<file path="src/rtl/ps2_key_source.sv">
// PS/2 set-2 keyboard receiver: frames the serial bits, decodes make codes and
// queues them in a show-ahead FIFO that feeds the MMU key interface.
`timescale 1ns/1ps
module ps2_key_source #(
  parameter int FIFO_AW = 3,
  parameter int TIMEOUT = 50000
) (
  input  logic       clk,
  input  logic       rst,
  input  logic       ps2_clk,
  input  logic       ps2_data,
  input  logic       key_get,
  output logic       key_down,
  output logic [7:0] spec_key,
  output logic       overflow,
  output logic       frame_err
);

  localparam int DEPTH = 1 << FIFO_AW;
  localparam int TO_W  = $clog2(TIMEOUT) + 1;

  typedef enum logic {IDLE, SHIFT} state_t;

  // Synchroniser stage: pins are asynchronous and idle high
  logic clk_s0_q, clk_s1_q, clk_s2_q;
  logic dat_s0_q, dat_s1_q;
  logic key_get_q;

  always_ff @(posedge clk) begin
    if (rst) begin
      clk_s0_q  <= 1'b1;
      clk_s1_q  <= 1'b1;
      clk_s2_q  <= 1'b1;
      dat_s0_q  <= 1'b1;
      dat_s1_q  <= 1'b1;
      key_get_q <= 1'b0;
    end else begin
      clk_s0_q  <= ps2_clk;
      clk_s1_q  <= clk_s0_q;
      clk_s2_q  <= clk_s1_q;
      dat_s0_q  <= ps2_data;
      dat_s1_q  <= dat_s0_q;
      key_get_q <= key_get;
    end
  end

  logic fall;
  logic bit_in;
  assign fall   = clk_s2_q & ~clk_s1_q;
  assign bit_in = dat_s1_q;

  // Frame stage: start, 8 data bits LSB first, odd parity, stop
  state_t          state_q;
  logic [3:0]      cnt_q;
  logic [7:0]      shift_q;
  logic            par_q;
  logic [TO_W-1:0] to_q;
  logic            frame_err_q;
  logic            byte_valid;

  assign byte_valid = fall && (state_q == SHIFT) && (cnt_q == 4'd10) &&
                      bit_in && (^{shift_q, par_q});

  always_ff @(posedge clk) begin
    if (rst) begin
      state_q     <= IDLE;
      cnt_q       <= 4'd0;
      to_q        <= '0;
      frame_err_q <= 1'b0;
    end else begin
      frame_err_q <= 1'b0;
      case (state_q)
        IDLE: begin
          to_q <= '0;
          if (fall) begin
            if (!bit_in) begin
              state_q <= SHIFT;
              cnt_q   <= 4'd1;
            end else begin
              frame_err_q <= 1'b1;
            end
          end
        end
        SHIFT: begin
          if (fall) begin
            to_q <= '0;
            if (cnt_q <= 4'd8) begin
              shift_q <= {bit_in, shift_q[7:1]};
              cnt_q   <= cnt_q + 4'd1;
            end else if (cnt_q == 4'd9) begin
              par_q <= bit_in;
              cnt_q <= 4'd10;
            end else begin
              state_q <= IDLE;
              cnt_q   <= 4'd0;
              if (!(bit_in && (^{shift_q, par_q}))) frame_err_q <= 1'b1;
            end
          end else if (to_q == TO_W'(TIMEOUT - 1)) begin
            // Keyboard stalled mid-frame: drop the partial byte
            state_q     <= IDLE;
            cnt_q       <= 4'd0;
            to_q        <= '0;
            frame_err_q <= 1'b1;
          end else begin
            to_q <= to_q + TO_W'(1);
          end
        end
        default: state_q <= IDLE;
      endcase
    end
  end

  assign frame_err = frame_err_q;

  // Decode and queue stage
  logic               brk_q, ext_q;
  logic [FIFO_AW-1:0] wr_ptr_q, rd_ptr_q;
  logic [FIFO_AW:0]   count_q;
  logic               overflow_q;
  logic [7:0]         mem [DEPTH];

  logic is_f0, is_e0, push_req, pop, accept;
  assign is_f0    = (shift_q == 8'hF0);
  assign is_e0    = (shift_q == 8'hE0);
  assign push_req = byte_valid && !is_f0 && !is_e0 && !brk_q;
  assign pop      = key_get && !key_get_q && (count_q != '0);
  // A same-cycle pop frees the slot, so a full FIFO still accepts the push
  assign accept   = push_req && ((count_q != (FIFO_AW+1)'(DEPTH)) || pop);

  always_ff @(posedge clk) begin
    if (rst) begin
      brk_q      <= 1'b0;
      ext_q      <= 1'b0;
      wr_ptr_q   <= '0;
      rd_ptr_q   <= '0;
      count_q    <= '0;
      overflow_q <= 1'b0;
    end else begin
      if (byte_valid) begin
        if (is_f0) begin
          brk_q <= 1'b1;
        end else if (is_e0) begin
          ext_q <= 1'b1;
        end else begin
          brk_q <= 1'b0;
          ext_q <= 1'b0;
        end
      end
      if (accept) wr_ptr_q <= wr_ptr_q + FIFO_AW'(1);
      if (pop)    rd_ptr_q <= rd_ptr_q + FIFO_AW'(1);
      case ({accept, pop})
        2'b10:   count_q <= count_q + (FIFO_AW+1)'(1);
        2'b01:   count_q <= count_q - (FIFO_AW+1)'(1);
        default: count_q <= count_q;
      endcase
      if (push_req && !accept) overflow_q <= 1'b1;
    end
  end

  always_ff @(posedge clk) begin
    if (accept) mem[wr_ptr_q] <= shift_q;
  end

  assign key_down = (count_q != '0);
  assign spec_key = key_down ? mem[rd_ptr_q] : 8'h00;
  assign overflow = overflow_q;

endmodule

</file>
<file path="config.mk">
export PLATFORM = ihp-sg13g2
export DESIGN_NAME = ps2_key_source
export DESIGN_NICKNAME = d
export VERILOG_FILES = /design/src/rtl/ps2_key_source.sv
export SDC_FILE = /design/constraint.sdc
export NUM_CORES = 1
export LEC_CHECK = 0
export BUFFER_PORTS_ARGS = -buffer_cell sg13g2_buf_1
export CORE_ASPECT_RATIO = 1.2
export CORE_MARGIN = 25
export CORE_UTILIZATION = 35
export CTS_CLUSTER_DIAMETER = 30
export DETAILED_ROUTE_END_ITERATION = 8
export GPL_TIMING_DRIVEN = 0
export PLACE_DENSITY_LB_ADDON = 0.3
export SYNTH_ARGS = -nofsm -noshare
export SYNTH_HDL_FRONTEND = slang
export SYNTH_SLANG_ARGS = --single-unit
export TNS_END_PERCENT = 20
</file>
<file path="constraint.sdc">
create_clock -name clk -period 3.05 [get_ports clk]
set_input_delay 0.4575 -clock clk [delete_from_list [all_inputs] [get_ports clk]]
set_output_delay 0.4575 -clock clk [all_outputs]
set_load 0.01 [all_outputs]
</file>
=== Yosys cells after proc, flatten, opt, wreduce, memory -nomap -nowiden ===
Memories as Yosys holds them, arrays and structs flattened. A register that Yosys moved wholly into a read port is not among the register bits.
Index checks and enable logic that the tools add are counted.

* Register bits after elaboration: 50
* Memory bits (writable): 64
* Bits of input ports: 5
* Output and inout port bits: 11
* Logic and storage cells: 100
* Memories: 1

* Add/sub/neg operators: 6
* Order comparisons: 1
* Eq/ne operators: 12
* Muxes and demuxes: 33
* Bitwise logic cells: 5
* Reductions and logical operators: 25

{| class="wikitable"
|+ Memories
! memory !! words !! width !! read ports !! clocked after Yosys merged registers in !! wr ports !! RTL line !! source
|-
| mem || 8 || 8 || 1 || 1 || 1 || 120 || <nowiki>logic [7:0] mem [DEPTH];</nowiki>
|}

{| class="wikitable"
|+ Operators with widths
! operator !! count
|-
| 2-to-1 mux 17 bit || 2
|-
| one-hot mux 17 bit (2 select lines) || 1
|-
| 2-to-1 mux 4 bit || 6
|-
| adder 17 x 1 -> 17 bit (second input constant) || 1
|-
| == test 17 x 16 -> 1 bit (second input constant) || 1
|-
| 2-to-1 mux 1 bit || 17
|-
| == test 8 bit (second input constant) || 2
|-
| one-hot mux 4 bit (2 select lines) || 2
|-
| logical AND 1 bit || 12
|-
| XOR reduction 9 bit || 1
|-
| adder 4 x 1 -> 4 bit (second input constant) || 2
|-
| == test 4 bit (second input constant) || 2
|-
| 2-to-1 mux 8 bit || 1
|-
| adder 3 x 1 -> 3 bit (second input constant) || 2
|-
| 2-to-1 mux 3 bit || 2
|-
| inequality test 2 bit (second input constant) || 3
|-
| zero test 1 bit || 5
|-
| AND reduction 5 bit || 1
|-
| less-or-equal comparator 4 bit (second input constant) || 1
|-
| inequality test 4 bit (second input constant) || 1
|-
| inverter 1 bit || 4
|-
| one-hot mux 1 bit (2 select lines) || 2
|-
| AND reduction 4 bit || 1
|-
| nonzero test 4 bit || 1
|-
| 9 further kinds || 9
|}

=== Depth between registers and ports, before layout ===
Gate-level depths: netlist (run 1).

* Depth in word-level cells: 12
* Depth in mapped cells: 9
* Gate-level depth less buffers: 7

=== Least setup slack after synthesis (run 1) ===
Ideal clock, no wire load.

* Path kind: reg-to-output
* Start: register (tool-made name)
* End: output port spec_key[5]
* Data arrival time: 1.217 ns
* Required time: 2.592 ns
* Setup slack: 1.376 ns
* Cell stages (with the launch flop): 6
* Buffers on the path: 2
* Path through: dfrbpq_1 > buf_1 > buf_1 > mux4_1 > nand2b_1 > a21oi_1

{| class="wikitable"
|+ RTL lines
! item !! RTL line !! source
|-
| to (decl) || 14 || <nowiki>output logic [7:0] spec_key,</nowiki>
|}

==> results.json, run 1 <==
{
  "overflow": 0,
  "cts_inserted_buffers": 49,
  "hold_class": "in2reg",
  "cap_violations": 0,
  "skew_ps": 12.15,
  "clkSinkCount": 117,
  "pin_count": 16,
  "period_minus_slack_ps": 2509,
  "syn_area_sq_mm": 0.01022,
  "worst_slew_pin_slew_ps": 450.6,
  "antenna_found_initial": 0,
  "wl_metal2_mm": 9.760,
  "timing.rr.end": "mem[3][1]$_DFFE_PP_",
  "synth_warnings": 1,
  "cts_tree": "built",
  "initial_core_util_pct": 35.57,
  "grt_setup_unrepaired": "no",
  "cp-end-kind": "primary output",
  "postCtsSetupBuffers": 0,
  "crit_end": "spec_key[4]",
  "route.detailed.wl_per_inst_um": 25.31,
  "drv_fanout": 1,
  "fin_cells": 680,
  "vias_per_cell": 5.512,
  "grt_pass1_wl_mm": 27.36,
  "first_pass_iters": 4,
  "failed_checks": "max-fanout violations",
  "path_clk_slew_ps": 20,
  "rrSetupSlack_ps": 940,
  "power_density_mw_per_mm2": 360.2,
  "nNetsFinal": 676,
  "port-buffer-count": 15,
  "cts_root_buffer": "buf_8",
  "ctsResizeCount": 0,
  "gp_congestion": 0.4721,
  "dp_cells": 620,
  "rows": 49,
  "timing.critical_path.required_ps": 2590,
  "dp_hpwl_mm": 12.69,
  "holdWs_ps": 252.9,
  "drive_above_1_share_pct": 9.559,
  "antenna_left": 0,
  "vias": 3748,
  "reg2reg_depth": 10,
  "grt_pass1_vias": 4068,
  "dr_wl_metal4_um": 318,
  "grt.total_usage_pct": 4.990,
  "peakVddDrop_v": 0.007303,
  "timing.final.hold_violations": 0,
  "fmax_ghz": 0.3986,
  "area_growth_pct": 26.11,
  "crit_fanout": 8,
  "clkPwrFrac_pct": 46.9,
  "drc": 0,
  "insertion_delay_ps": 370,
  "ys_ff_latch": 117,
  "criticalPathCategory": "reg2out",
  "tap_cells": 0,
  "nFillCells": 1685,
  "drt_iter0_markers": 174,
  "slew_violations": 0,
  "maxSlewHeadroom_pct": 82.03,
  "diodes": 0,
  "holdBufCountCts": 0,
  "power_frac_seq_pct": 46.2,
  "p_sw_mw": 0.8115,
  "synth.avg_cell_area_sq_um": 21.83,
  "outcome": "finished, violations left",
  "cts.path.max_buffers": 3,
  "top_layer": "Metal4",
  "finalSetupTns_ps": 0,
  "timing.rr.start": "shift_q[0]$_DFFE_PP_",
  "p_comb_share_pct": 6.9,
  "yosysSeqAreaShare_pct": 56.11,
  "wl_metal3_mm": 7.130,
  "fp.dieW_um": 206.0,
  "swShare_pct": 17.49,
  "htree_num_levels": 5,
  "leakage_nw": 1062,
  "synth_cell_type_count": 31,
  "cp.arrival_ps": 2050,
  "drt-total-wl_mm": 17.21,
  "syn_inst": 468,
  "setup_viol": 0,
  "dieArea_sq_mm": 0.04884,
  "startpoint_type": "flip-flop",
  "period_share_pct": 82.25,
  "grt_max_degree": 17,
  "die-height_um": 237.1,
  "core_area_sq_mm": 0.02872,
  "p_int_mw": 3.827
}
[critical path, stage by stage (launching register included)]
cell and delay (ps):
dfrbpq_1 160, buf_1 290, buf_1 230, buf_1 400, mux4_1 350, nand2_1 50, a21oi_1 80, buf_1 110
[Yosys cell counts, drive strengths merged]
cell | number | area (sq um)
a21o | 3 | 38.10
a21oi | 18 | 163.3
a22oi | 2 | 21.70
and2 | 4 | 36.29
and3 | 3 | 38.10
and4 | 1 | 14.52
buf | 43 | 368.3
dfrbpq | 117 | 5732
inv | 8 | 43.55
mux2 | 79 | 1433
mux4 | 16 | 609.6
nand2 | 25 | 181.4
nand2b | 18 | 163.3
nand3 | 7 | 63.50
nand3b | 2 | 25.40
nand4 | 11 | 119.8
nor2 | 35 | 254.0
nor2b | 7 | 63.50
nor3 | 7 | 70.76
nor4 | 11 | 141.5
o21ai | 10 | 90.72
or2 | 8 | 72.58
or3 | 1 | 12.70
or4 | 2 | 29.03
tiehi | 1 | 7.258
xnor2 | 16 | 232.2
xor2 | 13 | 188.7
[final cells by class]
type	instances	area (sq um)	share of cell area (%)
Clock inverter	11	59.88	0.4648
Inverter	8	43.55	0.3380
Clock buffer	49	1504	11.68
Sequential cell	117	5732	44.49
Tie cell	117	849.1	6.592
Buffer	43	368.3	2.859
Timing Repair Buffer	36	261.3	2.028
Multi-Input combinational cell	299	4064	31.55
[how the worst min path moves through the flow]
stage	from	end	slack (ps)	cells past startpoint
finish	ps2_data	dat_s0_q$_SDFF_PP1_	250	2
global route	ps2_data	dat_s0_q$_SDFF_PP1_	220	2
CTS	ps2_data	dat_s0_q$_SDFF_PP1_	220	2
detailed placement	dat_s0_q$_SDFF_PP1_	bit_in$_SDFF_PP1_	270	1
global placement	dat_s0_q$_SDFF_PP1_	bit_in$_SDFF_PP1_	270	1
floorplan	dat_s0_q$_SDFF_PP1_	bit_in$_SDFF_PP1_	270	1
[cells in the final DEF, fill, tap and decap left out]
master / count
a21oi_1: 18
xnor2_1: 16
nor3_2: 1
buf_16: 16
buf_4: 6
and3_1: 3
buf_8: 33
nand2b_1: 18
or3_1: 1
xor2_1: 13
mux4_1: 16
buf_2: 7
nor2_1: 35
nand2_1: 25
nand3b_1: 2
nor2b_1: 7
and4_1: 1
and2_1: 4
dfrbpq_1: 117
inv_1: 19
nand3_1: 7
o21ai_1: 10
a21o_1: 3
nand4_1: 11
nor3_1: 6
mux2_1: 79
a22oi_1: 2
tiehi: 117
or4_1: 2
or2_1: 8
nor4_1: 9
buf_1: 66
nor4_2: 2
[per-stage QoR]
stage                     area, sq um  setup slack [ps]  util, %  power, mW
after floorplan                 11060              1376        -      2.377
after CTS                       12880             488.5    44.86      4.665
after global routing            12880             399.9    44.86      4.783
after detailed placement        11320             881.4    39.41      2.482
after global placement          11170             978.3    38.88      2.452
final                           12880             541.4    44.86      4.640
[flip-flops by register name (all words and copies together) (netlist names), 3 cells and up, named ones only]
name / flops
mem: 64
shift_q: 8
to_q: 17
rd_ptr_q: 3
cnt_q: 4
wr_ptr_q: 3
count_q: 4
[power groups by stage]
stage / Sequential, mW / Combinational, mW / Clock (mW)
floorplan: 2.15 / 0.223 / 0
global placement: 2.16 / 0.295 / 0
detailed placement: 2.16 / 0.323 / 0
CTS: 2.14 / 0.323 / 2.20
global route: 2.15 / 0.354 / 2.28
finish: 2.14 / 0.319 / 2.18
[routing by layer]
metal,vias to the layer above,GRT usage [%]
Metal5,-,0
Metal4,0,0.02748
Metal3,48,7.543
Metal2,1665,13.01
Metal1,2035,-
[kinds of logic after synthesis]
kind of cell,Yosys count,share of synthesized area (%)
buffers and inverters,51,4.032
flip-flops,117,56.11
AND/OR/NAND/NOR,142,12.59
other,1,0.07105
XOR/XNOR,29,4.121
multiplexers,95,20.00
AO/OA/AOI/OAI,33,3.072
(Power assumes the default switching activity.)
==> run 2, diff against run 1 <==
clock period = 2.3 ns   (was 3.05 ns; I/O delays follow)
==> run 2 against run 1 <==
- sequential share of layout area is essentially flat
- global-route usage is the same
- final cell count shrank 0.15%
- sequential power grew 33%
- wire length is essentially flat
- largest power group unchanged
- clock power grew 33%
- via count shrank 0.53%
- the flow still finishes with violations (max-fanout violations)
- first-iteration DRC count grew 2.3%
- utilization is essentially flat
- non-clock buffer count shrank 1
- power grew 33%
==> results.json, run 2 (synthesis results as in run 1) <==
{
  "outcome": "finished, violations left",
  "failed_checks": "max-fanout violations",
  "pin_count": 16,
  "crit_fanout": 8,
  "crit_top_cell": "buf_1",
  "vias_per_cell": 5.490,
  "maxSlewHeadroom_pct": 86.12,
  "tap_cells": 0,
  "power_frac_seq_pct": 46.2,
  "drv_fanout": 1,
  "die-height_um": 237.1,
  "grt_pass1_vias": 4068,
  "dp_hpwl_mm": 12.69,
  "crit_chain": "buf_1 > buf_2 > mux4_1 > nand2_1 > a21oi_1 > buf_1",
  "grt_setup_unrepaired": "no",
  "largest_reg_flops": 64,
  "peakVddDrop_v": 0.009695,
  "first_pass_iters": 4,
  "multi_input_area_sq_mm": 0.004064,
  "htree_num_levels": 5,
  "fp.dieW_um": 206.0,
  "cap_violations": 0,
  "cp-end-kind": "primary output",
  "area_growth_pct": 26.06,
  "setup_viol": 0,
  "cts_tree": "built",
  "drt-total-wl_mm": 17.20,
  "rows": 49,
  "cts_inserted_buffers": 49,
  "timing.final.hold_violations": 0,
  "route.detailed.wl_per_inst_um": 25.33,
  "dieArea_sq_mm": 0.04884,
  "path_clk_slew_ps": 20,
  "overflow": 0,
  "timing.critical_path.required_ps": 1960,
  "vias": 3728,
  "cpMaxStageDelayCell": "dfrbpq_1",
  "core_area_sq_mm": 0.02872,
  "antenna_left": 0,
  "drc": 0,
  "fin_util_pct": 44.84,
  "power_density_mw_per_mm2": 477.7,
  "swShare_pct": 17.47,
  "nFillCells": 1684,
  "clkSinkCount": 117,
  "reg_top3": "mem x64, to_q x17, shift_q x8",
  "diodes": 0,
  "gp_congestion": 0.4721,
  "period_share_pct": 94.09,
  "finalSetupTns_ps": 0,
  "cts.path.max_buffers": 3,
  "cp.arrival_ps": 1820,
  "antenna_found_initial": 0,
  "insertion_delay_ps": 370,
  "mostFrequentLayoutCells": "dfrbpq_1, tiehi, mux2_1",
  "top_layer": "Metal4",
  "leakage_nw": 1063,
  "max_stage_delay_ps": 390,
  "fmax_ghz": 0.4621,
  "postCtsSetupBuffers": 0,
  "criticalPathCategory": "reg2out",
  "grt.total_usage_pct": 4.990,
  "slew_violations": 0,
  "dr_wl_metal4_um": 286,
  "initial_core_util_pct": 35.57,
  "p_comb_share_pct": 6.8,
  "period_minus_slack_ps": 2164,
  "nNetsFinal": 675,
  "largest_register": "mem",
  "holdWs_ps": 139.7,
  "skew_ps": 12.72,
  "drt_iter0_markers": 178,
  "p_int_mw": 5.075,
  "p_sw_mw": 1.075,
  "grt_pass1_wl_mm": 27.36,
  "cts_root_buffer": "buf_8",
  "wl_metal2_mm": 9.797,
  "clkPwrFrac_pct": 47.0,
  "register_area_sq_mm": 0.005732,
  "grt_max_degree": 17,
  "drive_above_1_share_pct": 9.720,
  "worst_slew_pin_slew_ps": 348.1,
  "port-buffer-count": 15,
  "startpoint_type": "flip-flop",
  "hold_class": "in2reg",
  "wl_metal3_mm": 7.117
}
==> run 2: final cells by class <==
class                           instances  area share (%)
Buffer                                 42           2.804
Clock buffer                           49           11.68
Clock inverter                         11          0.4650
Inverter                                8          0.3382
Multi-Input combinational cell        299           31.56
Sequential cell                       117           44.51
Tie cell                              117           6.594
Timing Repair Buffer                   36           2.043
==> run 2: worst max-delay path, delay by kind of cell (launching register included) <==
kind            cells  cell delay [ps]
mux                 1              310
simple gates        1               50
flops               1              390
compound gates      1               80
buf+inv             3              620
==> run 2: power by group through the flow <==
stage	Combinational [mW]	Sequential (mW)	Clock, mW
2_1_floorplan	0.296	2.86	0
3_3_place_gp	0.391	2.86	0
3_5_place_dp	0.428	2.86	0
4_1_cts	0.428	2.84	2.92
5_1_grt	0.470	2.84	3.03
6_report	0.418	2.84	2.89
==> run 2: worst paths after layout <==
check,endpoint,start,cells after the start,slack [ps]
worst min-delay path,dat_s0_q$_SDFF_PP1_,ps2_data,2,140
worst max register to register,mem[3][1]$_DFFE_PP_,shift_q[0]$_DFFE_PP_,10,190
worst max-delay path,spec_key[4],flip-flop,6,140
worst min register to register,bit_in$_SDFF_PP1_,dat_s0_q$_SDFF_PP1_,1,280
==> run 2: metrics by stage <==
step	instances	setup WS, ps	instance area [sq um]	power [mW]
after floorplan	584	738.2	11060	3.152
after global placement	599	340.8	11170	3.252
after detailed placement	620	177.2	11320	3.291
after CTS	680	33.18	12880	6.186
after global routing	679	16.27	12880	6.342
final	679	136.0	12880	6.151
==> run 2: repair_timing <==
| item | CTS | global route |
|---|---|---|
| endpoints found under the setup margin | 6 | 5 |
| gates resized for setup | 1 | 0 |
| hold buffers | 0 | 0 |
==> run 2: layer usage <==
metal / up-vias / GRT usage, %
Metal1: 2033 / -
Metal2: 1650 / 13.01
Metal3: 45 / 7.543
Metal4: 0 / 0.02748
Metal5: - / 0
==> run 3, diff against run 2 <==
RECOVER_POWER = 50   (was default)
==> run 3 against run 2 <==
- the run still ends with max-fanout violations unresolved
- clock power about the same
- combinational power about the same
- power about the same
- cell area decreased by 0.18%
- highest routed layer unchanged
==> results.json, run 3 (synthesis results as in run 1) <==
{
  "hold_path.startpoint": "ps2_data",
  "power_density_mw_per_mm2": 478.4,
  "leakage_nw": 1064,
  "reg2reg_depth": 10,
  "dieArea_sq_mm": 0.04884,
  "startpoint_type": "flip-flop",
  "grt.total_usage_pct": 4.990,
  "die-height_um": 237.1,
  "htree_num_levels": 5,
  "wl_metal2_mm": 9.748,
  "core_area_sq_mm": 0.02872,
  "largest_register": "mem",
  "timing.critical_path.required_ps": 1960,
  "rows": 49,
  "timing.rr.end": "mem[3][1]$_DFFE_PP_",
  "maxSlewHeadroom_pct": 81.70,
  "cap_violations": 0,
  "gp_congestion": 0.4721,
  "min_to": "dat_s0_q$_SDFF_PP1_",
  "crit_fanout": 8,
  "fmax_ghz": 0.4628,
  "crit_top_cell": "buf_1",
  "cts.path.max_buffers": 3,
  "largest_reg_flops": 64,
  "vias_per_cell": 5.502,
  "period_share_pct": 93.95,
  "cts_inserted_buffers": 49,
  "route.detailed.wl_per_inst_um": 25.31,
  "antenna_found_initial": 0,
  "rrSetupSlack_ps": 200,
  "setup_viol": 0,
  "dp_hpwl_mm": 12.69,
  "skew_ps": 12.04,
  "cts_tree": "built",
  "holdBufCountCts": 0,
  "antenna_left": 0,
  "grt_max_degree": 17,
  "swShare_pct": 17.44,
  "cpMaxStageDelayCell": "dfrbpq_1",
  "area_growth_pct": 25.83,
  "mostFrequentLayoutCells": "dfrbpq_1, tiehi, mux2_1",
  "cp.arrival_ps": 1820,
  "reg_top3": "mem x64, to_q x17, shift_q x8",
  "timing.rr.start": "shift_q[0]$_DFFE_PP_",
  "placedInstanceArea_sq_mm": 0.01132,
  "vias": 3736,
  "port-buffer-count": 15,
  "timing.final.hold_violations": 0,
  "overflow": 0,
  "path_clk_slew_ps": 20,
  "wl_metal3_mm": 7.104,
  "clkSinkCount": 117,
  "peakVddDrop_v": 0.009695,
  "criticalPathCategory": "reg2out",
  "drc": 0,
  "p_sw_mw": 1.073,
  "drv_fanout": 1,
  "drive_above_1_share_pct": 9.131,
  "initial_core_util_pct": 35.57,
  "finalSetupTns_ps": 0,
  "tap_cells": 0,
  "period_minus_slack_ps": 2161,
  "grt_pass1_vias": 4068,
  "crit_chain": "buf_1 > buf_2 > mux4_1 > nand2_1 > a21oi_1 > buf_1",
  "max_stage_delay_ps": 390,
  "failed_checks": "max-fanout violations",
  "diodes": 0,
  "power_frac_seq_pct": 46.2,
  "drt-total-wl_mm": 17.19,
  "nNetsFinal": 675,
  "hold_class": "in2reg",
  "grt_pass1_wl_mm": 27.36,
  "dr_wl_metal4_um": 335,
  "cp-end-kind": "primary output",
  "worstHoldPathCells": 2,
  "slew_violations": 0,
  "insertion_delay_ps": 370,
  "p_comb_share_pct": 6.8,
  "worst_slew_pin_slew_ps": 458.8,
  "clkPwrFrac_pct": 47.0,
  "first_pass_iters": 4,
  "fp.dieW_um": 206.0,
  "grt_setup_unrepaired": "no",
  "design_area_sq_mm": 0.01285,
  "outcome": "finished, violations left",
  "cts_root_buffer": "buf_8",
  "p_int_mw": 5.075,
  "pin_count": 16,
  "drt_iter0_markers": 157
}
-- run 3: cell types whose count changed in the layout (fill, tap and decap cells not counted) --
cell    before  now
nor3_2       1    0
buf_1       64   67
nor3_1       6    7
buf_2        8    7
buf_4        6    4
-- run 3: worst max path at each step --
stage	start	to	slack [ps]	cells after the start
2_1_floorplan	flip-flop	spec_key[5]	740	5
3_3_place_gp	flip-flop	spec_key[4]	340	6
3_5_place_dp	shift_q[0]$_DFFE_PP_	mem[3][6]$_DFFE_PP_	180	10
4_1_cts	flip-flop	spec_key[4]	30	7
5_1_grt	flip-flop	spec_key[4]	20	6
6_report	flip-flop	spec_key[4]	140	6
-- run 3: layout make-up --
cell class                      count  area (sq um)
Buffer                             42         344.7
Clock buffer                       49          1504
Clock inverter                     11         59.88
Fill cell                        1686         15860
Inverter                            8         43.55
Multi-Input combinational cell    299          4057
Sequential cell                   117          5732
Tie cell                          117         849.1
Timing Repair Buffer               36         263.1
-- run 3: critical path, delay by kind of cell, from the launching register on --
family | cells | cell delay [ps]
buffers and inverters | 3 | 620
flip-flops | 1 | 390
multiplexers | 1 | 310
AO/OA/AOI/OAI | 1 | 80
AND/OR/NAND/NOR | 1 | 50
-- run 3: repair_timing --
| item | 4_1_cts | 5_1_grt |
|---|---|---|
| endpoints found under the setup margin | 6 | 5 |
| setup buffers | 0 | 0 |
| resized for setup | 1 | 0 |
-- run 3: per-layer routing --
layer	vias up	part of all wire, %	GRT usage, %
Metal1	2031	-	-
Metal2	1650	57	13.01
Metal3	55	41	7.543
Metal4	0	1.9	0.02748
Metal5	-	0	0
-- run 3: stage by stage --
| stage | util, % | hold slack [ps] | power [mW] | setup slack (ps) | std cells |
|---|---|---|---|---|---|
| floorplan | - | 266.5 | 3.152 | 738.2 | 584 |
| global placement | 38.88 | 269.1 | 3.252 | 340.8 | 599 |
| detailed placement | 39.41 | 272.5 | 3.291 | 177.2 | 620 |
| CTS | 44.87 | 108.2 | 6.186 | 33.18 | 680 |
| global route | 44.76 | 111.7 | 6.342 | 16.27 | 679 |
| finish | 44.76 | 140.5 | 6.149 | 139.2 | 679 |
-- run 3: power groups by stage --
| stage | combinational (mW) | clock (mW) | sequential [mW] |
|---|---|---|---|
| final | 0.419 | 2.89 | 2.84 |
| after global routing | 0.470 | 3.03 | 2.84 |
| after CTS | 0.428 | 2.92 | 2.84 |
| after detailed placement | 0.428 | 0 | 2.86 |
| after global placement | 0.391 | 0 | 2.86 |
| after floorplan | 0.296 | 0 | 2.86 |
